Note: the PDK is modified. The flow below ran on IHP SG13G2 with a modified .lib file, in which the cells' delays, pin capacitances and power were randomly rescaled. The results are therefore not those of the original IHP SG13G2. The other PDK files (.lef, .gds, wire RC) are unchanged.

$ cat src/rtl/bitsim_pkg.sv
// Shared constants and state type for the bit-column weight encoder.
package bitsim_pkg;
  localparam int         GROUP_SIZE      = 8;
  localparam int         SLOTS_PER_GROUP = 4;
  localparam logic [3:0] SEL_NULL        = 4'd8;

  typedef enum logic {IDLE, STREAM} state_e;
endpackage

$ cat src/rtl/bitcol_group_enc.sv
// Maps one 8-bit weight column to four adder-slot selects plus the skip-zero flag.
module bitcol_group_enc
  import bitsim_pkg::*;
(
  input  logic [GROUP_SIZE-1:0]           col_i,
  output logic [SLOTS_PER_GROUP-1:0][3:0] sel_o,
  output logic                            skip_zero_o
);
  logic [3:0]            ones;
  logic [GROUP_SIZE-1:0] pick;
  logic [2:0]            n;

  // The minority bit value always fits in four slots, so list it.
  always_comb begin
    ones = '0;
    for (int i = 0; i < GROUP_SIZE; i++) ones = ones + {3'b0, col_i[i]};
    skip_zero_o = (ones <= 4'd4);
    pick        = skip_zero_o ? col_i : ~col_i;
    sel_o       = {SLOTS_PER_GROUP{SEL_NULL}};
    n           = '0;
    for (int i = 0; i < GROUP_SIZE; i++) begin
      if (pick[i] && (n < 3'd4)) begin
        sel_o[n[1:0]] = 4'(i);
        n             = n + 3'd1;
      end
    end
  end
endmodule

$ cat src/rtl/bitcol_encoder.sv
// Streams a latched weight vector as MSB-first bit columns of adder-slot selects.
// Optional perf counters are built when BITCOL_ENCODER_PERF_EN is defined.
module bitcol_encoder
  import bitsim_pkg::*;
#(
  parameter int DATA_WIDTH = 8,
  parameter int VEC_LENGTH = 16
) (
  input  logic                  clk,
  input  logic                  reset,
  input  logic                  w_valid,
  output logic                  w_ready,
  input  logic [DATA_WIDTH-1:0] weight [VEC_LENGTH],
  output logic                  col_valid,
  input  logic                  col_ready,
  output logic [3:0]            act_sel [VEC_LENGTH/2],
  output logic [VEC_LENGTH/8-1:0] is_skip_zero,
  output logic                  is_msb,
  output logic [2:0]            column_idx,
  output logic                  col_last
`ifdef BITCOL_ENCODER_PERF_EN
  ,
  output logic [31:0]           perf_cols,
  output logic [31:0]           perf_inv
`endif
);
  localparam int         NGRP    = VEC_LENGTH / GROUP_SIZE;
  localparam logic [2:0] MSB_COL = 3'(DATA_WIDTH - 1);

  state_e                state_q, state_d;
  logic [2:0]            col_q, col_d;
  logic [DATA_WIDTH-1:0] w_q [VEC_LENGTH];
  logic                  hs, accept;

  assign col_valid  = (state_q == STREAM);
  assign hs         = col_valid && col_ready;
  assign accept     = w_valid && w_ready;
  assign column_idx = col_q;
  assign is_msb     = col_valid && (col_q == MSB_COL);
  assign col_last   = col_valid && (col_q == 3'd0);

  always_comb begin
    state_d = state_q;
    col_d   = col_q;
    w_ready = 1'b0;
    case (state_q)
      IDLE:    w_ready = 1'b1;
      STREAM:  w_ready = (col_q == 3'd0) && col_ready;
      default: w_ready = 1'b0;
    endcase
    if (reset) w_ready = 1'b0;
    if (accept) begin
      state_d = STREAM;
      col_d   = MSB_COL;
    end else if (hs) begin
      if (col_q == 3'd0) state_d = IDLE;
      else               col_d   = col_q - 3'd1;
    end
  end

  always_ff @(posedge clk or posedge reset) begin
    if (reset) begin
      state_q <= IDLE;
      col_q   <= '0;
      for (int i = 0; i < VEC_LENGTH; i++) w_q[i] <= '0;
    end else begin
      state_q <= state_d;
      col_q   <= col_d;
      if (accept)
        for (int i = 0; i < VEC_LENGTH; i++) w_q[i] <= weight[i];
    end
  end

  // Columns are gated by col_valid so idle/reset cycles present null selects.
  for (genvar g = 0; g < NGRP; g++) begin : g_grp
    logic [GROUP_SIZE-1:0]           colbits;
    logic [SLOTS_PER_GROUP-1:0][3:0] sel;

    always_comb begin
      colbits = '0;
      for (int i = 0; i < GROUP_SIZE; i++)
        colbits[i] = w_q[g*GROUP_SIZE+i][col_q] & col_valid;
    end

    bitcol_group_enc u_enc (
      .col_i       (colbits),
      .sel_o       (sel),
      .skip_zero_o (is_skip_zero[g])
    );

    for (genvar s = 0; s < SLOTS_PER_GROUP; s++) begin : g_slot
      assign act_sel[g*SLOTS_PER_GROUP+s] = sel[s];
    end
  end

`ifdef BITCOL_ENCODER_PERF_EN
  logic [31:0] perf_cols_q, perf_inv_q;
  logic [31:0] inv_cnt;
  logic [32:0] inv_sum;

  always_comb begin
    inv_cnt = '0;
    for (int g = 0; g < NGRP; g++) inv_cnt = inv_cnt + {31'b0, ~is_skip_zero[g]};
    inv_sum = {1'b0, perf_inv_q} + {1'b0, inv_cnt};
  end

  always_ff @(posedge clk or posedge reset) begin
    if (reset) begin
      perf_cols_q <= '0;
      perf_inv_q  <= '0;
    end else if (hs) begin
      if (perf_cols_q != '1) perf_cols_q <= perf_cols_q + 32'd1;
      perf_inv_q <= inv_sum[32] ? '1 : inv_sum[31:0];
    end
  end

  assign perf_cols = perf_cols_q;
  assign perf_inv  = perf_inv_q;
`endif
endmodule
$ cat config.mk
export PLATFORM = ihp-sg13g2
export DESIGN_NAME = bitcol_encoder
export DESIGN_NICKNAME = d
export VERILOG_FILES = /design/src/rtl/bitsim_pkg.sv /design/src/rtl/bitcol_group_enc.sv /design/src/rtl/bitcol_encoder.sv
export SDC_FILE = /design/constraint.sdc
export NUM_CORES = 1
export LEC_CHECK = 0
export ABC_AREA = 1
export BUFFER_PORTS_ARGS = -buffer_cell sg13g2_buf_2
export CAP_MARGIN = 40
export CORE_MARGIN = 25
export CORE_UTILIZATION = 46
export CTS_BUF_LIST = sg13g2_buf_16
export DETAILED_ROUTE_END_ITERATION = 10
export HOLD_SLACK_MARGIN = 0.15
export LIB_FILES = /design/modified/sg13g2_stdcell_typ_1p20V_25C.lib
export PLACE_DENSITY = 0.76
export SLEW_MARGIN = 20
export SYNTH_ARGS = -nofsm -noshare
export SYNTH_HDL_FRONTEND = slang
export SYNTH_SLANG_ARGS = --single-unit
$ cat constraint.sdc
create_clock -name clk -period 3.5 [get_ports clk]
set_input_delay 0 -clock clk [delete_from_list [all_inputs] [get_ports clk]]
set_output_delay 0 -clock clk [all_outputs]
set_load 0.005 [all_outputs]
$ cat ihp-sg13g2_excerpts/config.mk
# Some lines of ihp-sg13g2/config.mk
# A value set with ?= is a default, which the design's own settings replace.
export DONT_USE_CELLS += \
sg13g2_lgcp_1 \
sg13g2_sighold \
sg13g2_slgcp_1 \
sg13g2_dfrbp_2
export CORE_MARGIN ?= 17.5
export PLACE_DENSITY ?= 0.65
export MIN_ROUTING_LAYER    ?= Metal2
export MAX_ROUTING_LAYER    ?= Metal5
$ cat ihp-sg13g2_excerpts/tech.lef
# Some lines of ihp-sg13g2/lef/sg13g2_tech.lef
LAYER Metal1
  TYPE ROUTING ;
  DIRECTION HORIZONTAL ;
  PITCH 0.42 ;
  WIDTH 0.16 ;
END Metal1
LAYER Metal2
  TYPE ROUTING ;
  DIRECTION VERTICAL ;
  PITCH 0.48 ;
  WIDTH 0.20 ;
END Metal2
LAYER Metal3
  TYPE ROUTING ;
  DIRECTION HORIZONTAL ;
  PITCH 0.42 ;
  WIDTH 0.20 ;
END Metal3
LAYER Metal4
  TYPE ROUTING ;
  DIRECTION VERTICAL ;
  PITCH 0.48 ;
  WIDTH 0.20 ;
END Metal4
LAYER Metal5
  TYPE ROUTING ;
  DIRECTION HORIZONTAL ;
  PITCH 0.42 ;
  WIDTH 0.20 ;
END Metal5
# Some lines of ihp-sg13g2/lef/sg13g2_stdcell.lef
SITE CoreSite
  CLASS CORE ;
  SIZE 0.48 BY 3.78 ;
END CoreSite
$ cat ihp-sg13g2_excerpts/setRC.tcl
# Some lines of ihp-sg13g2/setRC.tcl
# Resistance in kohm and capacitance in pF, per um of wire. Final timing uses extracted values instead.
set_layer_rc -layer Metal2 -resistance 2.53519E-03 -capacitance 1.69121E-04
set_layer_rc -layer Metal3 -resistance 1.54329E-03 -capacitance 1.82832E-04
set_layer_rc -layer Metal4 -resistance 6.31424E-04 -capacitance 1.66454E-04
set_layer_rc -layer Metal5 -resistance 6.84051E-04 -capacitance 8.57431E-05
set_wire_rc -signal -resistance 2.07259E-03 -capacitance 1.73072E-04
set_wire_rc -clock -resistance 2.48603E-03 -capacitance 1.44812E-04
$ cat ihp-sg13g2_excerpts/modified/cells.lib
/* Modified .lib (not the original IHP SG13G2 values) */
/* An excerpt, not the whole library; the values are the modified ones that the flow read. It holds,
   for a selection of cell families, the type with the most instances after synthesis (run 1). Some
   cells of the worst setup path after synthesis (run 1) are included. Delay tables are given for
   some arcs of that path, cut to the rows and columns near its slews and loads. The other tables
   are samples, cut to their first index points. Everything else is left out. */
/* /design/modified/sg13g2_stdcell_typ_1p20V_25C.lib (modified) */
library (sg13g2_stdcell_typ_1p20V_25C) {
  delay_model : table_lookup;
  capacitive_load_unit (1,pf);
  leakage_power_unit : "1pW";
  time_unit : "1ns";
  voltage_unit : "1V";
  nom_voltage : 1.2;
  power_lut_template (POWER_7x7ds1) {
    variable_1 : input_transition_time;
    variable_2 : total_output_net_capacitance;
  }
  lu_table_template (TIMING_DELAY_7x7ds1) {
    variable_1 : input_net_transition;
    variable_2 : total_output_net_capacitance;
  }
  power_lut_template (passive_POWER_7x1ds1) {
    variable_1 : input_transition_time;
  }
  cell (sg13g2_a21oi_1) {
    area : 9.072;
    cell_leakage_power : 84.713;
    pin (Y) {
      direction : "output";
      function : "!((A1*A2)+B1)";
      timing () {
        related_pin : "A2";
        timing_sense : negative_unate;
        timing_type : combinational;
        cell_fall (TIMING_DELAY_7x7ds1) {
          index_1 ("0.174, 0.3294, 0.6408");
          index_2 ("0.001, 0.0234");
          values ( \
            "0.0567027, 0.128912", \
            "0.0730273, 0.161979", \
            "0.095227, 0.21379" \
          );
        }
      }
    }
    pin (A1) {
      direction : "input";
      capacitance : 0.0039181;
    }
    pin (A2) {
      direction : "input";
      capacitance : 0.00396434;
    }
    pin (B1) {
      direction : "input";
      capacitance : 0.00374178;
    }
  }
  cell (sg13g2_buf_1) {
    area : 7.2576;
    cell_leakage_power : 91.5631;
    pin (X) {
      direction : "output";
      function : "A";
    }
    pin (A) {
      direction : "input";
      capacitance : 0.0026029;
    }
  }
  cell (sg13g2_buf_8) {
    area : 23.5872;
    pin (X) {
      direction : "output";
      function : "A";
      timing () {
        related_pin : "A";
        timing_sense : positive_unate;
        timing_type : combinational;
        cell_rise (TIMING_DELAY_7x7ds1) {
          index_1 ("0.0186, 0.0966");
          index_2 ("0.001, 0.1872, 0.312");
          values ( \
            "0.0290526, 0.0669297, 0.0897406", \
            "0.0487128, 0.0872014, 0.109935" \
          );
        }
      }
    }
    pin (A) {
      direction : "input";
      capacitance : 0.00985065;
    }
  }
  cell (sg13g2_dfrbpq_1) {
    area : 48.9888;
    cell_leakage_power : 301.204;
    pin (Q) {
      direction : "output";
      function : "IQ";
      timing () {
        related_pin : "CLK";
        timing_sense : non_unate;
        timing_type : rising_edge;
        cell_rise (TIMING_DELAY_7x7ds1) {
          index_1 ("0.0186, 0.0966, 0.174");
          index_2 ("0.0234, 0.039, 0.0648");
          values ( \
            "0.128502, 0.153626, 0.19531", \
            "0.150627, 0.175818, 0.217295", \
            "0.165445, 0.190629, 0.2321" \
          );
        }
      }
    }
    pin (CLK) {
      direction : "input";
      capacitance : 0.00337901;
      internal_power () {
        rise_power (passive_POWER_7x1ds1) {
          index_1 ("0.0186, 0.0966, 0.174");
          values ( \
            "0.0176749, 0.0170568, 0.017099" \
          );
        }
      }
    }
    pin (D) {
      direction : "input";
      capacitance : 0.00173194;
    }
    pin (RESET_B) {
      direction : "input";
      capacitance : 0.00620573;
    }
    ff (IQ,IQN) {
      clear : "RESET_B'";
      clocked_on : "CLK";
      next_state : "D";
    }
  }
  cell (sg13g2_inv_1) {
    area : 5.4432;
    cell_leakage_power : 27.7214;
    pin (Y) {
      direction : "output";
      function : "!(A)";
    }
    pin (A) {
      direction : "input";
      capacitance : 0.00410045;
    }
  }
  cell (sg13g2_inv_2) {
    area : 7.2576;
    pin (Y) {
      direction : "output";
      function : "!(A)";
      timing () {
        related_pin : "A";
        timing_sense : negative_unate;
        timing_type : combinational;
        cell_rise (TIMING_DELAY_7x7ds1) {
          index_1 ("0.0186, 0.0966");
          index_2 ("0.001, 0.0468, 0.078");
          values ( \
            "0.011802, 0.0556394, 0.0841823", \
            "0.0222179, 0.0836326, 0.11332" \
          );
        }
      }
    }
    pin (A) {
      direction : "input";
      capacitance : 0.00811508;
    }
  }
  cell (sg13g2_mux2_1) {
    area : 18.144;
    cell_leakage_power : 105.926;
    pin (X) {
      direction : "output";
      function : "(!S*A0)+(S*A1)";
      timing () {
        related_pin : "A0";
        timing_sense : positive_unate;
        timing_type : combinational;
        cell_rise (TIMING_DELAY_7x7ds1) {
          index_1 ("0.0186, 0.0966, 0.174");
          index_2 ("0.001, 0.0234, 0.039");
          values ( \
            "0.049768, 0.0942547, 0.122218", \
            "0.0721395, 0.116836, 0.14486", \
            "0.0873632, 0.132622, 0.160736" \
          );
        }
      }
      internal_power () {
        related_pin : "S";
        rise_power (POWER_7x7ds1) {
          index_1 ("0.0186, 0.0966");
          index_2 ("0.001, 0.0234, 0.039");
          values ( \
            "0.0115275, 0.0120109, 0.0120458", \
            "0.0114115, 0.0118703, 0.0119445" \
          );
        }
      }
    }
    pin (A0) {
      direction : "input";
      capacitance : 0.0030308;
    }
    pin (A1) {
      direction : "input";
      capacitance : 0.00314422;
    }
    pin (S) {
      direction : "input";
      capacitance : 0.00550484;
    }
  }
  cell (sg13g2_nand2_1) {
    area : 7.2576;
    cell_leakage_power : 44.6851;
    pin (Y) {
      direction : "output";
      function : "!(A*B)";
      internal_power () {
        related_pin : "B";
        rise_power (POWER_7x7ds1) {
          index_1 ("0.0186, 0.0966");
          index_2 ("0.001, 0.0234");
          values ( \
            "0.00320331, 0.00344559", \
            "0.00295279, 0.00322205" \
          );
        }
      }
    }
    pin (A) {
      direction : "input";
      capacitance : 0.0031168;
    }
    pin (B) {
      direction : "input";
      capacitance : 0.00321637;
    }
  }
  cell (sg13g2_nand3_1) {
    area : 9.072;
    pin (Y) {
      direction : "output";
      function : "!(A*B*C)";
      timing () {
        related_pin : "C";
        timing_sense : negative_unate;
        timing_type : combinational;
        cell_fall (TIMING_DELAY_7x7ds1) {
          index_1 ("0.0966, 0.174");
          index_2 ("0.001, 0.0234");
          values ( \
            "0.047249, 0.127545", \
            "0.0569367, 0.142604" \
          );
        }
      }
    }
    pin (A) {
      direction : "input";
      capacitance : 0.00311015;
    }
    pin (B) {
      direction : "input";
      capacitance : 0.00325025;
    }
    pin (C) {
      direction : "input";
      capacitance : 0.0032175;
    }
  }
  cell (sg13g2_nor2_1) {
    area : 7.2576;
    cell_leakage_power : 64.6803;
    pin (Y) {
      direction : "output";
      function : "!(A+B)";
      timing () {
        related_pin : "A";
        timing_sense : negative_unate;
        timing_type : combinational;
        cell_rise (TIMING_DELAY_7x7ds1) {
          index_1 ("0.0186, 0.0966");
          index_2 ("0.001, 0.0234, 0.039");
          values ( \
            "0.029783, 0.122771, 0.186514", \
            "0.0465835, 0.144868, 0.208826" \
          );
        }
      }
    }
    pin (A) {
      direction : "input";
      capacitance : 0.0031319;
    }
    pin (B) {
      direction : "input";
      capacitance : 0.00300663;
    }
  }
  cell (sg13g2_o21ai_1) {
    area : 9.072;
    cell_leakage_power : 65.8528;
    pin (Y) {
      direction : "output";
      function : "!((A1+A2)*B1)";
      timing () {
        related_pin : "A2";
        timing_sense : negative_unate;
        timing_type : combinational;
        cell_fall (TIMING_DELAY_7x7ds1) {
          index_1 ("0.0186, 0.0966, 0.174");
          index_2 ("0.001, 0.0234");
          values ( \
            "0.0349969, 0.118969", \
            "0.0556834, 0.150179", \
            "0.0669915, 0.17591" \
          );
        }
      }
    }
    pin (A1) {
      direction : "input";
      capacitance : 0.00394471;
    }
    pin (A2) {
      direction : "input";
      capacitance : 0.0039085;
    }
    pin (B1) {
      direction : "input";
      capacitance : 0.00375527;
    }
  }
  cell (sg13g2_xnor2_1) {
    area : 14.5152;
    cell_leakage_power : 132.442;
    pin (Y) {
      direction : "output";
      function : "!(A^B)";
      timing () {
        related_pin : "A";
        timing_sense : non_unate;
        timing_type : combinational;
        cell_rise (TIMING_DELAY_7x7ds1) {
          index_1 ("0.0186, 0.0966");
          index_2 ("0.001, 0.0234");
          values ( \
            "0.0320937, 0.109985", \
            "0.0483433, 0.128964" \
          );
        }
      }
    }
    pin (A) {
      direction : "input";
      capacitance : 0.00601532;
    }
    pin (B) {
      direction : "input";
      capacitance : 0.00544449;
    }
  }
}
# results with the modified .lib
# Word level (Yosys, flattened, before mapping)
# Index checks and enable logic that the tools add are counted.
[totals]
regBits = 132
latchBits = 0
mem_bits_rw = 0
mem_bits_ro = 0
output_inout_bits = 41
wordCells = 291
memories = 0
[op_classes]
addsub = 27
n_mul = 0
n_div = 0
order_cmp = 45
eq_ne = 2
n_shift = 0
mux = 100
n_bitwise = 61
n_reduce_logical = 38
[op_table]
columns = ["op", "n"]
rows = [
  ["2-to-1 mux 16 bit", 14],
  ["demux 4 bit (select 2 bit)", 14],
  ["AND 12 bit", 6],
  ["inverter 12 bit", 6],
  ["2-to-1 mux 4 bit", 16],
  ["inverter 8 bit", 8],
  ["adder 4 x 1 -> 4 bit", 12],
  ["AND 8 bit", 6],
  ["binary-select mux 1 bit (select 3 bit)", 16],
  ["OR 8 bit", 6],
  ["2-to-1 mux 3 bit", 15],
  ["< comparator 2 x 3 -> 1 bit, second input constant", 12],
  ["< comparator 3 bit, second input constant", 12],
  ["logical AND 1 bit", 33],
  ["adder 3 x 1 -> 3 bit, second input constant", 10],
  [">= comparator 2 x 1 -> 1 bit, second input constant", 12],
  ["OR 12 bit", 2],
  ["2-to-1 mux 1 bit", 22],
  ["AND 1 bit", 16],
  ["2-to-1 mux 8 bit", 2],
  ["OR 4 bit", 4],
  ["< comparator 1 x 3 -> 1 bit, second input constant", 4],
  ["AND 4 bit", 2],
  ["<= comparator 4 x 3 -> 1 bit, second input constant", 2],
  ["14 further kinds", 21],
]

# Longest topological paths before layout
# Gate-level depths: netlist (run 1).
[logic_depth]
depth_word = 38
mapped_depth = 41
depth_no_buf = 40

# By module
# Synthesis (run 1) repeated with hierarchy kept, for this count alone.
[unflattened]
hier_cells = 1204
hier_area_um2 = 15725.3
[by_module_without_submodules]
columns = ["module", "instances", "cells_per_inst", "area_per_inst_um2", "seq_area_each_um2"]
rows = [
  ["bitcol_encoder", 1, 879, 12885.9, 6466.5],
  ["bitcol_group_enc (g_grp[0].u_enc)", 1, 161, 1422.4, 0.0],
  ["bitcol_group_enc (g_grp[1].u_enc)", 1, 164, 1417.0, 0.0],
]

# Worst setup path before layout (run 1)
# No wires, ideal clock.
[synth_timing]
path_type = "flip-flop to output port"
startpoint = "register col_q[0], in the netlist column_idx[0]"
endpoint = "output port act_sel[25] (netlist name)"
arrival_time_ns = 1.588
t_required_ns = 3.500
slack_ns = 1.912
stages_incl_launch_ff = 31
path_buffers = 7
path_cell_list = "dfrbpq_1 > buf_8 > buf_16 > buf_16 > buf_16 > buf_16 > buf_16 > o21ai_1 > o21ai_1 > inv_1 > o21ai_1 > a21oi_1 > nor2b_2 > nor2b_2 > nor2b_2 > nand2_2 > nand2_2 > buf_8 > xnor2_1 > nand3_1 > nand3_1 > nand2_2 > nand2_2 > nand2_1 > nand2_2 > nand2_2 > nand2_2 > nand4_1 > inv_2 > nand2_2 > nand2_2"
[synth_lines]
columns = ["item", "line", "rtl"]
rows = [
  ["start, declared", "bitcol_encoder.sv:31", "logic [2:0] col_q, col_d;"],
  ["start signal, assigned", "bitcol_encoder.sv:68", "col_q <= col_d;"],
  ["end, declared", "bitcol_encoder.sv:16", "output logic [3:0] act_sel [VEC_LENGTH/2],"],
]

# Cells and area after synthesis (run 1), for the excerpt's cell types
[synth_cell_usage]
columns = ["lib_cell", "n", "area_um2"]
rows = [
  ["nand2_1", 152, 1103.2],
  ["dfrbpq_1", 132, 6466.5],
  ["nand3_1", 97, 880.0],
  ["mux2_1", 91, 1651.1],
  ["inv_1", 84, 457.2],
  ["nor2_1", 78, 566.1],
  ["a21oi_1", 64, 580.6],
  ["o21ai_1", 64, 580.6],
  ["buf_1", 22, 159.7],
  ["xnor2_1", 19, 275.8],
  ["inv_2", 10, 72.6],
  ["buf_8", 9, 212.3],
  ["other types (18)", 152, 1923.3],
  ["all cells", 974, 14928.9],
]

# Cell delays on the worst setup path before layout (run 1)
# No wires, ideal clock.
[synth_launch]
path_type = "flip-flop to output port"
launch_clock_arrival_ns = 0.0000
[synth_arcs]
columns = ["lib_cell", "arc", "edge_in_out", "in_slew_ns", "load_pF", "arc_delay_ns", "out_arrival_ns"]
rows = [
  ["dfrbpq_1", "CLK -> Q", "rise -> rise", 0.0000, 0.0347, 0.1414, 0.1414],
  ["buf_8", "A -> X", "rise -> rise", 0.0860, 0.0502, 0.0562, 0.1976],
  ["buf_16", "A -> X", "rise -> rise", 0.0212, 0.0501, 0.0348, 0.2324],
  ["buf_16", "A -> X", "rise -> rise", 0.0138, 0.0544, 0.0334, 0.2658],
  ["buf_16", "A -> X", "rise -> rise", 0.0142, 0.0550, 0.0336, 0.2994],
  ["buf_16", "A -> X", "rise -> rise", 0.0142, 0.0610, 0.0342, 0.3336],
  ["buf_16", "A -> X", "rise -> rise", 0.0150, 0.0406, 0.0323, 0.3658],
  ["o21ai_1", "A2 -> Y", "rise -> fall", 0.0124, 0.0037, 0.0433, 0.4092],
  ["o21ai_1", "A2 -> Y", "fall -> rise", 0.0377, 0.0042, 0.0786, 0.4878],
  ["inv_1", "A -> Y", "rise -> fall", 0.0714, 0.0037, 0.0275, 0.5153],
  ["o21ai_1", "A2 -> Y", "fall -> rise", 0.0185, 0.0224, 0.1859, 0.7012],
  ["a21oi_1", "A2 -> Y", "rise -> fall", 0.2244, 0.0088, 0.0891, 0.7903],
  ["[... 7 more ...]", "--", "--", "--", "--", "--", "--"],
  ["nand3_1", "C -> Y", "rise -> fall", 0.1064, 0.0163, 0.1036, 1.1940],
  ["nand3_1", "B -> Y", "fall -> rise", 0.0899, 0.0170, 0.0630, 1.2570],
  ["nand2_2", "B -> Y", "rise -> fall", 0.0539, 0.0121, 0.0398, 1.2968],
  ["nand2_2", "A -> Y", "fall -> rise", 0.0289, 0.0181, 0.0278, 1.3246],
  ["nand2_1", "A -> Y", "rise -> fall", 0.0337, 0.0059, 0.0320, 1.3566],
  ["nand2_2", "A -> Y", "fall -> rise", 0.0299, 0.0095, 0.0206, 1.3772],
  ["nand2_2", "A -> Y", "rise -> fall", 0.0195, 0.0059, 0.0222, 1.3993],
  ["nand2_2", "A -> Y", "fall -> rise", 0.0174, 0.0127, 0.0210, 1.4204],
  ["nand4_1", "A -> Y", "rise -> fall", 0.0249, 0.0109, 0.0790, 1.4994],
  ["inv_2", "A -> Y", "fall -> rise", 0.0889, 0.0092, 0.0319, 1.5314],
  ["nand2_2", "A -> Y", "rise -> fall", 0.0257, 0.0178, 0.0384, 1.5698],
  ["nand2_2", "A -> Y", "fall -> rise", 0.0377, 0.0050, 0.0178, 1.5876],
]
[synth_path_end]
arrival_time_ns = 1.5876
t_required_ns = 3.5000
slack_ns = 1.9124

# results with the modified .lib
==> impl_metrics.prom, run 1 <==
# TYPE chip_impl_metric gauge
chip_impl_info{name="run_status",value="finished, violations left"} 1
chip_impl_info{name="violations",value="max-fanout violations"} 1
chip_impl_metric{name="cts.path.max_buffers",unit=""} 3
chip_impl_metric{name="share_of_cells_above_drive_strength_1",unit="%"} 20.4
chip_impl_metric{name="dp_worst_setup_slack",unit="ns"} 1.36
chip_impl_metric{name="antenna_violations_before_repair",unit=""} 0
chip_impl_metric{name="syn_avg_cell_area",unit="um2"} 15.3
chip_impl_metric{name="setup_violations",unit=""} 0
chip_impl_metric{name="worstMarginPinSlew",unit="ns"} 0.315
chip_impl_metric{name="post-route-period-util",unit="%"} 66.7
chip_impl_metric{name="grt_usage",unit="%"} 11.1
chip_impl_metric{name="design.die.area",unit="mm2"} 0.0530
chip_impl_metric{name="setup-tns-final",unit="ns"} 0
chip_impl_metric{name="fanout_violations",unit=""} 1
chip_impl_metric{name="timing.clock.skew",unit="ns"} 0.00841
chip_impl_metric{name="die_x",unit="um"} 230
chip_impl_metric{name="drv_cap",unit=""} 0
chip_impl_metric{name="dpl.hpwl",unit="um"} 26700
chip_impl_metric{name="tritoncts_num_sinks",unit=""} 132
chip_impl_info{name="worst_hold_path_type",value="input pin to register"} 1
chip_impl_metric{name="first_pass_grt_wire_length",unit="um"} 65800
chip_impl_metric{name="port_buffers",unit=""} 172
chip_impl_metric{name="proportion_of_netlist_area_held_by_the_largest_area_contributor",unit="%"} 43.3
chip_impl_metric{name="design_area",unit="mm2"} 0.0224
chip_impl_metric{name="synth_cell_type_count",unit=""} 30
chip_impl_metric{name="h-tree-depth",unit=""} 5
chip_impl_info{name="cp-start-kind",value="register"} 1
chip_impl_metric{name="start_util",unit="%"} 46.8
chip_impl_metric{name="core.rowCount",unit=""} 47
chip_impl_metric{name="timing.critical_path.buf_inv",unit=""} 9
chip_impl_metric{name="post-cts-setup-buffers",unit=""} 0
chip_impl_metric{name="fillCellCount",unit=""} 1280
chip_impl_info{name="cts_tree",value="done"} 1
chip_impl_metric{name="synthMuxAreaShare",unit="%"} 11.1
chip_impl_metric{name="drc",unit=""} 0
chip_impl_metric{name="io-pin-count",unit=""} 173
chip_impl_metric{name="globalRoute.totalOverflow",unit=""} 0
chip_impl_metric{name="hold_viol_final",unit=""} 0
chip_impl_metric{name="taps",unit=""} 0
chip_impl_metric{name="cp_data_required_time",unit="ns"} 3.50
chip_impl_metric{name="achievable-frequency",unit="GHz"} 0.428
chip_impl_metric{name="synth_simple_gate_area_share",unit="%"} 25.7
chip_impl_metric{name="route.vias.total",unit=""} 8949
chip_impl_metric{name="synth_fp_nets",unit=""} 1106
chip_impl_metric{name="cts_hold_buf",unit=""} 230
chip_impl_metric{name="max_slew_margin",unit="%"} 87.4
chip_impl_info{name="combinational_family_with_the_most_area_after_synthesis",value="simple AND/OR/NAND/NOR gates"} 1
chip_impl_metric{name="routedWlPerCell",unit="um"} 30.5
chip_impl_metric{name="slew_violations",unit=""} 0
chip_impl_metric{name="worst_skew_pair.late_latency",unit="ns"} 0.15
chip_impl_metric{name="utilization",unit="%"} 70.2
chip_impl_metric{name="design.core.area",unit="mm2"} 0.0319
chip_impl_metric{name="die_height",unit="um"} 230
chip_impl_metric{name="placedInstanceArea",unit="mm2"} 0.0163
chip_impl_metric{name="cts.repair.resized",unit=""} 0
chip_impl_metric{name="xor_xnor_cell_area_share_of_the_yosys_netlist",unit="%"} 2.24
chip_impl_metric{name="drt_pass1_iterations",unit=""} 5
chip_impl_metric{name="post-route-min-period",unit="ns"} 2.33
chip_impl_info{name="critPathCaptureType",value="output pin"} 1
chip_impl_metric{name="via_count_of_the_first_global_routing_pass",unit=""} 8823
chip_impl_info{name="clock-root-buffer",value="buf_16"} 1
chip_impl_info{name="crit_type",value="register to output pin"} 1
chip_impl_metric{name="crit_path_max_incr_delay",unit="ns"} 0.18
chip_impl_metric{name="route.final.wire_length",unit="um"} 45000
chip_impl_metric{name="yosys_warnings",unit=""} 1
chip_impl_metric{name="finalWorstSetupSlack",unit="ns"} 1.17
chip_impl_metric{name="synthesis.instances",unit=""} 974
chip_impl_info{name="post-synth-top-area-cell",value="dfrbpq_1"} 1
chip_impl_info{name="synth.top_cells.by_area",value="dfrbpq_1, mux2_1, nand2_1, nand3_1, a21oi_1"} 1
chip_impl_metric{name="cts-buffers-inserted",unit=""} 49
chip_impl_info{name="grt_setup_unrepaired",value="no"} 1
chip_impl_metric{name="crit_path_max_fanout",unit=""} 8
chip_impl_metric{name="routabilityCongestion",unit=""} 0.533
chip_impl_metric{name="final_antenna_net_count",unit=""} 0
chip_impl_metric{name="worst-endpoint-arrival",unit="ns"} 2.33
chip_impl_metric{name="ys_seq_elements",unit=""} 132
chip_impl_metric{name="grt_start_max_net_pins",unit=""} 17
chip_impl_metric{name="cts.reportedPaths.clkPinSlew",unit="ns"} 0.01
chip_impl_metric{name="area_delta_synth_final",unit="%"} 50.0
chip_impl_metric{name="ys_seq_area_share",unit="%"} 43.3
chip_impl_metric{name="finish.net_count",unit=""} 1603
chip_impl_info{name="path_delay_family",value="simple AND/OR/NAND/NOR gates"} 1
chip_impl_info{name="crit_slowest_cell",value="dfrbpq_1"} 1
chip_impl_metric{name="synth_compound_gate_area_share",unit="%"} 8.41
chip_impl_metric{name="antenna_cells",unit=""} 0
chip_impl_info{name="critical_path.most_common_cell",value="nand2_1"} 1
chip_impl_metric{name="vias_per_cell",unit=""} 6.08
chip_impl_metric{name="syn-cell-area",unit="mm2"} 0.0149
chip_impl_metric{name="drt_iter0_drc",unit=""} 890
[registers in the layout, summed over array words and instances (netlist names)]
| name | count |
|---|---|
| column_idx | 3 |
| col_valid | 1 |
| w_q | 128 |
[final timing paths]
check                                     startpoint                    to  slack, ns  depth (start not counted)
max                        column_idx[0]$_DFFE_PP0P_           act_sel[11]       1.17                         35
min                                      weight[104]  w_q[104]$_DFFE_PP0P_       0.16                          4
max reg2reg                column_idx[0]$_DFFE_PP0P_   w_q[86]$_DFFE_PP0P_       1.92                         15
min reg2reg                     w_q[115]$_DFFE_PP0P_  w_q[115]$_DFFE_PP0P_       0.17                          2
max in group asynchronous                      reset    w_q[8]$_DFFE_PP0P_       2.65                          7
min in group asynchronous                      reset   w_q[62]$_DFFE_PP0P_       0.29                          3
[metal layers]
layer   GRT usage [%]  routed length (um)  vias up
Metal4           1.74                4320        8
Metal3           14.3               16500      483
Metal1              -                   -     4286
Metal2           30.5               24100     4172
Metal5              0                  45        -
[final cells by class]
cell class                 instances  area, um2  share of cell area, %
multi-input combinational        699       7070                   31.6
sequential                       132       6470                   28.9
timing repair buffer             492       6040                   27.0
clock buffer                      49       2220                   9.92
inverter                          97        570                   2.54
clock inverter                     4       21.8                 0.0972
[stage by stage]
stage	instances	hold slack [ns]
floorplan	974	0.0222
global placement	1182	0.0917
global route	1473	0.146
detailed placement	1182	0.0989
finish	1473	0.161
CTS	1465	0.151
[worst register-to-register path, stage delays in order, from the launching register on]
cell      delay (ns)
dfrbpq_1        0.16
inv_4           0.04
buf_1           0.08
buf_1           0.08
buf_1           0.10
nand3_1         0.08
nor2_1          0.07
a21o_1          0.08
nor2b_1         0.09
nand2_1         0.15
buf_1           0.09
buf_1           0.09
buf_1           0.10
buf_1           0.10
buf_1           0.11
mux2_1          0.12
[synthesized netlist by cell type]
library cell / count
a21o_1: 4
a21oi_1: 64
a21oi_2: 2
a221oi_1: 1
buf_1: 22
buf_16: 8
buf_2: 3
buf_4: 4
buf_8: 9
dfrbpq_1: 132
inv_1: 84
inv_2: 10
inv_4: 2
inv_8: 1
mux2_1: 91
nand2_1: 152
nand2_2: 48
nand2b_1: 43
nand2b_2: 4
nand3_1: 97
nand3b_1: 4
nand4_1: 6
nor2_1: 78
nor2_2: 6
nor2b_1: 3
nor2b_2: 6
nor3_1: 3
o21ai_1: 64
xnor2_1: 19
xor2_1: 4
[kinds of logic (layout without fill, tap and decap cells)]
kind of cell | count (synthesis) | after routing
flip-flops | 132 | 132
multiplexers | 91 | 91
AO/OA/AOI/OAI | 135 | 135
XOR/XNOR | 23 | 23
buffers and inverters | 143 | 642
AND/OR/NAND/NOR | 450 | 450
[layout by cell type (no fill, tap or decap), types with 10 or more instances in the layout]
master / netlist / routed
dlygate4sd3_1: 0 / 238
buf_2: 3 / 172
nand2_1: 152 / 152
dfrbpq_1: 132 / 132
nand3_1: 97 / 97
mux2_1: 91 / 91
inv_1: 84 / 88
buf_1: 22 / 82
nor2_1: 78 / 78
a21oi_1: 64 / 64
o21ai_1: 64 / 64
buf_16: 8 / 49
nand2_2: 48 / 48
nand2b_1: 43 / 43
xnor2_1: 19 / 19
inv_2: 10 / 10
Power of run 1 is left out: the tool's default activity adds up to more than one toggle a clock period on the data nets, which glitch-free logic cannot reach.
==> run 2: changes to the inputs <==
- PLACE_DENSITY: 0.76 -> 0.78
- clock period: 3.5 -> 1.9 ns (I/O delays scaled with it)
# results with the modified .lib
==> run 2 against run 1 <==
The flow finishes with violations (max-fanout violations, negative setup slack). Critical path depth is 4 higher. Setup slack worse by 1.2 ns. Via count is 16% higher. Global-route usage is 1.1 points higher. Clock skew is 0.0046 ns lower. Count of clock-buffer cells in the layout stayed put. Register-to-register slack worse by 1.6 ns. Sequential share of layout area is 2.0 points lower. First-iteration DRC count is 35% higher. Cell count is 9.8% higher.
==> impl_metrics.prom, run 2 (synthesis results as in run 1) <==
# TYPE chip_impl_metric gauge
chip_impl_metric{name="drv_cap",unit=""} 0
chip_impl_metric{name="port_buffers",unit=""} 172
chip_impl_metric{name="utilization",unit="%"} 75.6
chip_impl_metric{name="crit_path_max_fanout",unit=""} 8
chip_impl_info{name="clock-root-buffer",value="buf_16"} 1
chip_impl_info{name="cp-start-kind",value="register"} 1
chip_impl_info{name="crit_slowest_cell",value="dfrbpq_2"} 1
chip_impl_metric{name="fillCellCount",unit=""} 1132
chip_impl_metric{name="h-tree-depth",unit=""} 5
chip_impl_info{name="leading_cell_types_in_the_layout_fill_and_taps_excluded",value="dlygate4sd3_1, buf_2, buf_1"} 1
chip_impl_info{name="critical_path.most_common_cell",value="nand2_2"} 1
chip_impl_metric{name="design.die.area",unit="mm2"} 0.0530
chip_impl_metric{name="via_count_of_the_first_global_routing_pass",unit=""} 9346
chip_impl_info{name="hold_path.startpoint",value="weight[6]"} 1
chip_impl_metric{name="cts.reportedPaths.clkPinSlew",unit="ns"} 0.01
chip_impl_info{name="mostFrequentLayoutCell",value="dlygate4sd3_1"} 1
chip_impl_info{name="run_status",value="finished, violations left"} 1
chip_impl_metric{name="io-pin-count",unit=""} 173
chip_impl_metric{name="worst_skew_pair.late_latency",unit="ns"} 0.14
chip_impl_metric{name="vias_per_cell",unit=""} 6.44
chip_impl_metric{name="max_slew_margin",unit="%"} 88.6
chip_impl_metric{name="start_util",unit="%"} 46.8
chip_impl_metric{name="grt_start_max_net_pins",unit=""} 17
chip_impl_metric{name="area_delta_synth_final",unit="%"} 61.6
chip_impl_metric{name="fanout_violations",unit=""} 1
chip_impl_metric{name="die_height",unit="um"} 230
chip_impl_metric{name="routabilityCongestion",unit=""} 0.526
chip_impl_metric{name="worstMarginPinSlew",unit="ns"} 0.286
chip_impl_info{name="worst_hold_path_type",value="input pin to register"} 1
chip_impl_metric{name="finalWorstSetupSlack",unit="ns"} -0.0406
chip_impl_metric{name="route.final.wire_length",unit="um"} 53000
chip_impl_metric{name="tritoncts_num_sinks",unit=""} 132
chip_impl_metric{name="worst-endpoint-arrival",unit="ns"} 1.94
chip_impl_metric{name="drt_pass1_iterations",unit=""} 6
chip_impl_metric{name="antenna_violations_before_repair",unit=""} 0
chip_impl_metric{name="first_pass_grt_wire_length",unit="um"} 71900
chip_impl_info{name="critPathCaptureType",value="output pin"} 1
chip_impl_metric{name="design.core.area",unit="mm2"} 0.0319
chip_impl_metric{name="cts-buffers-inserted",unit=""} 49
chip_impl_metric{name="antenna_cells",unit=""} 0
chip_impl_metric{name="cp_data_required_time",unit="ns"} 1.90
chip_impl_metric{name="share_of_cells_above_drive_strength_1",unit="%"} 26.2
chip_impl_metric{name="core.rowCount",unit=""} 47
chip_impl_metric{name="post-route-period-util",unit="%"} 102
chip_impl_metric{name="drc",unit=""} 0
chip_impl_metric{name="slew_violations",unit=""} 0
chip_impl_metric{name="cts.path.max_buffers",unit=""} 3
chip_impl_metric{name="dpl.hpwl",unit="um"} 26600
chip_impl_info{name="max_flop_register",value="w_q"} 1
chip_impl_metric{name="globalRoute.totalOverflow",unit=""} 0
chip_impl_info{name="worst_setup_path_startpoint",value="column_idx[0]$_DFFE_PP0P_"} 1
chip_impl_metric{name="drt_iter0_drc",unit=""} 1201
chip_impl_metric{name="grt_usage",unit="%"} 12.2
chip_impl_info{name="grt_setup_unrepaired",value="yes"} 1
chip_impl_info{name="path_delay_family",value="simple AND/OR/NAND/NOR gates"} 1
chip_impl_info{name="crit-reg2reg-launch",value="column_idx[0]$_DFFE_PP0P_"} 1
chip_impl_metric{name="taps",unit=""} 0
chip_impl_info{name="crit_type",value="register to output pin"} 1
chip_impl_metric{name="route.vias.total",unit=""} 10408
chip_impl_metric{name="timing.clock.skew",unit="ns"} 0.00381
chip_impl_metric{name="finish.net_count",unit=""} 1747
chip_impl_metric{name="crit_path_max_incr_delay",unit="ns"} 0.13
chip_impl_metric{name="final_antenna_net_count",unit=""} 0
chip_impl_metric{name="die_x",unit="um"} 230
chip_impl_metric{name="setup_violations",unit=""} 22
chip_impl_metric{name="largest_reg_flops",unit=""} 128
chip_impl_metric{name="achievable-frequency",unit="GHz"} 0.515
chip_impl_metric{name="hold_viol_final",unit=""} 0
chip_impl_metric{name="timing.critical_path.buf_inv",unit=""} 11
chip_impl_metric{name="routedWlPerCell",unit="um"} 32.8
chip_impl_info{name="violations",value="max-fanout violations, negative setup slack"} 1
chip_impl_info{name="cts_tree",value="done"} 1
chip_impl_metric{name="post-route-min-period",unit="ns"} 1.94
==> run 2: what timing repair did <==
item	CTS	global route
hold buffers	245	7
setup buffers	51	68
gates resized for setup	25	85
pin swaps	19	54
setup endpoints to repair	30	30
hold endpoints to repair	148	7
==> run 2: final cells by class <==
cell class	instances	area [um2]	area share, %
Clock buffer	49	2220	9.21
Sequential cell	132	6470	26.8
Multi-Input combinational cell	699	7300	30.3
Inverter	97	586	2.43
Timing Repair Buffer	636	7520	31.2
Clock inverter	4	21.8	0.0903
==> run 2: per-layer routing <==
metal / vias to the layer above / routed length, um / GRT usage, %
Metal5: - / 141 / 0
Metal4: 28 / 7750 / 2.06
Metal3: 926 / 18200 / 15.5
Metal2: 4868 / 26900 / 33.5
Metal1: 4586 / - / -
==> run 2: path summary, 6_finish.rpt <==
path	endpoint	slack (ns)	depth (start not counted)
max in group asynchronous	w_q[86]$_DFFE_PP0P_	1.05	8
min in group asynchronous	w_q[92]$_DFFE_PP0P_	0.27	3
worst min register to register	w_q[107]$_DFFE_PP0P_	0.18	2
worst min-delay path	w_q[6]$_DFFE_PP0P_	0.17	3
worst max register to register	w_q[105]$_DFFE_PP0P_	0.36	13
worst max-delay path	act_sel[9]	-0.04	39
==> run 2: stage by stage <==
stage / std cells / hold slack, ns / area, um2 / setup slack [ns] / setup TNS [ns]
floorplan: 974 / 0.0222 / 14900 / 0.0909 / 0
global placement: 1195 / 0.0924 / 16400 / 0.0900 / 0
detailed placement: 1195 / 0.0963 / 16400 / 0.0301 / 0
CTS: 1544 / 0.151 / 23100 / 0.00134 / 0
global route: 1617 / 0.147 / 24100 / -0.189 / -4.80
finish: 1617 / 0.169 / 24100 / -0.0406 / -0.356
==> run 2: worst min-delay path, delay by kind of cell <==
kind	cells	cell delay, ns
buf+inv	2	0.22
mux	1	0.05
Power of run 2 is left out for the same reason.
==> run 3: changes to the inputs <==
- BUFFER_PORTS_ARGS: -buffer_cell sg13g2_buf_2 -> -buffer_cell sg13g2_buf_4
- CORE_UTILIZATION: 46 -> 51
- PLACE_DENSITY: 0.78 -> 0.85
- RECOVER_POWER: unset -> 100
# results with the modified .lib
==> run 3 against run 2 <==
The flow still finishes with violations (max-fanout violations, negative setup slack). Clock skew is 0.010 ns higher. Global-route usage is 0.96 points higher. Critical endpoint is now act_sel[11]. Worst hold slack lost 0.0040 ns. Fmax is 8.7% lower. Cell area up 1.1%. Non-clock buffer count is 45 lower.
==> impl_metrics.prom, run 3 (synthesis results as in run 1) <==
# TYPE chip_impl_metric gauge
chip_impl_metric{name="drt_iter0_drc",unit=""} 1066
chip_impl_metric{name="via_count_of_the_first_global_routing_pass",unit=""} 9426
chip_impl_info{name="max_flop_register",value="w_q"} 1
chip_impl_metric{name="largest_reg_flops",unit=""} 128
chip_impl_metric{name="drv_cap",unit=""} 0
chip_impl_metric{name="hold_viol_final",unit=""} 0
chip_impl_info{name="clock-root-buffer",value="buf_16"} 1
chip_impl_metric{name="worst-endpoint-arrival",unit="ns"} 2.13
chip_impl_metric{name="cts.path.max_buffers",unit=""} 3
chip_impl_metric{name="tritoncts_num_sinks",unit=""} 132
chip_impl_metric{name="hold_slack",unit="ns"} 0.165
chip_impl_metric{name="drt_pass1_iterations",unit=""} 5
chip_impl_metric{name="routedWlPerCell",unit="um"} 37.6
chip_impl_metric{name="grt_start_max_net_pins",unit=""} 17
chip_impl_metric{name="grt_usage",unit="%"} 13.1
chip_impl_info{name="worst_hold_path_type",value="input pin to register"} 1
chip_impl_info{name="crit_type",value="register to output pin"} 1
chip_impl_metric{name="wl_metal4",unit="um"} 10300
chip_impl_metric{name="drc",unit=""} 0
chip_impl_metric{name="achievable-frequency",unit="GHz"} 0.470
chip_impl_metric{name="design.core.area",unit="mm2"} 0.0283
chip_impl_info{name="violations",value="max-fanout violations, negative setup slack"} 1
chip_impl_metric{name="taps",unit=""} 0
chip_impl_metric{name="vias_per_cell",unit=""} 6.75
chip_impl_metric{name="final_antenna_net_count",unit=""} 0
chip_impl_metric{name="design.die.area",unit="mm2"} 0.0489
chip_impl_metric{name="die_x",unit="um"} 221
chip_impl_metric{name="setup-tns-final",unit="ns"} -5.23
chip_impl_metric{name="fanout_violations",unit=""} 1
chip_impl_info{name="leading_cell_types_in_the_layout_fill_and_taps_excluded",value="dlygate4sd3_1, buf_4, buf_1"} 1
chip_impl_metric{name="crit_path_max_fanout",unit=""} 6
chip_impl_metric{name="max_slew_margin",unit="%"} 93.1
chip_impl_metric{name="route.vias.total",unit=""} 10616
chip_impl_info{name="run_status",value="finished, violations left"} 1
chip_impl_metric{name="port_buffers",unit=""} 172
chip_impl_metric{name="detailroute.wirelength.metal3",unit="um"} 21200
chip_impl_metric{name="route.final.wire_length",unit="um"} 59100
chip_impl_info{name="crit_slowest_cell",value="dfrbpq_2"} 1
chip_impl_metric{name="post-route-min-period",unit="ns"} 2.13
chip_impl_metric{name="slew_violations",unit=""} 0
chip_impl_metric{name="worst_skew_pair.late_latency",unit="ns"} 0.15
chip_impl_metric{name="crit_path_max_incr_delay",unit="ns"} 0.12
chip_impl_info{name="cts_tree",value="done"} 1
chip_impl_metric{name="die_height",unit="um"} 221
chip_impl_metric{name="metal2_length",unit="um"} 27500
chip_impl_metric{name="dpl.hpwl",unit="um"} 26800
chip_impl_metric{name="cts.reportedPaths.clkPinSlew",unit="ns"} 0.01
chip_impl_metric{name="h-tree-depth",unit=""} 5
chip_impl_metric{name="timing.clock.skew",unit="ns"} 0.0138
chip_impl_metric{name="routabilityCongestion",unit=""} 0.548
chip_impl_info{name="cp-start-kind",value="register"} 1
chip_impl_info{name="mostFrequentLayoutCell",value="dlygate4sd3_1"} 1
chip_impl_metric{name="share_of_cells_above_drive_strength_1",unit="%"} 26.6
chip_impl_metric{name="setup_violations",unit=""} 30
chip_impl_metric{name="cts-buffers-inserted",unit=""} 49
chip_impl_metric{name="finish.net_count",unit=""} 1702
chip_impl_metric{name="utilization",unit="%"} 86.0
chip_impl_metric{name="start_util",unit="%"} 52.7
chip_impl_metric{name="cp_data_required_time",unit="ns"} 1.90
chip_impl_metric{name="io-pin-count",unit=""} 173
chip_impl_metric{name="core.rowCount",unit=""} 44
chip_impl_metric{name="antenna_violations_before_repair",unit=""} 0
chip_impl_metric{name="globalRoute.totalOverflow",unit=""} 0
chip_impl_metric{name="post-route-period-util",unit="%"} 112
chip_impl_info{name="critical_path.most_common_cell",value="nand2_2"} 1
chip_impl_info{name="grt_setup_unrepaired",value="yes"} 1
chip_impl_metric{name="first_pass_grt_wire_length",unit="um"} 72000
chip_impl_metric{name="area_delta_synth_final",unit="%"} 63.3
chip_impl_metric{name="finalWorstSetupSlack",unit="ns"} -0.226
chip_impl_metric{name="worstMarginPinSlew",unit="ns"} 0.173
chip_impl_info{name="critPathCaptureType",value="output pin"} 1
chip_impl_metric{name="antenna_cells",unit=""} 0
chip_impl_metric{name="fillCellCount",unit=""} 703
-- run 3: final cells by class --
cell class              instances  area [um2]  area share [%]
clock buffers                  49        2220            9.12
repair buffers                591        7780            31.9
inverters                      97         586            2.40
clock inverters                 4        21.8          0.0893
flip-flops and latches        132        6470            26.5
multi-input cells             699        7300            29.9
-- run 3: per-layer routing --
layer	GRT usage [%]	vias to the layer above	part of all wire, %
Metal1	-	4483	-
Metal2	34.6	5032	46
Metal3	17.3	1081	36
Metal4	3.01	20	17
Metal5	0	-	0.21
-- run 3: per-stage QoR --
stage	area (um2)	cells	setup WS, ns
after floorplan	14900	974	0.0909
after global placement	17300	1200	0.0824
after detailed placement	17300	1200	0.0193
after CTS	23000	1477	0.00163
after global routing	24400	1572	-0.369
final	24400	1572	-0.226
-- run 3: final timing paths --
check                                          start                   end  slack (ns)  depth (start not counted)
setup / recovery           column_idx[0]$_DFFE_PP0P_           act_sel[11]       -0.23                         36
hold / removal                           weight[115]  w_q[115]$_DFFE_PP0P_        0.17                          4
max in group asynchronous                      reset   w_q[75]$_DFFE_PP0P_        0.94                          7
setup reg to reg           column_idx[0]$_DFFE_PP0P_  w_q[101]$_DFFE_PP0P_        0.45                         12
min in group asynchronous                      reset   w_q[63]$_DFFE_PP0P_        0.41                          3
hold reg to reg                 w_q[115]$_DFFE_PP0P_  w_q[115]$_DFFE_PP0P_        0.17                          2
-- run 3: repair_timing --
item	4_1_cts	5_1_grt
endpoints found under the setup margin	30	30
pin swaps	19	58
hold buffers	184	20
setup buffers	40	77
hold endpoints to repair	139	20
gates resized for setup	28	93
-- run 3: critical path: cells and delay by family (launching register included) --
kind	cells	cell delay (ns)
DFF	1	0.12
AOI/OAI and AO/OA	3	0.14
buffers and inverters	11	0.55
xor gates and xnor gates	3	0.20
and+or+nand+nor	19	0.96
Power of run 3 is left out for the same reason.
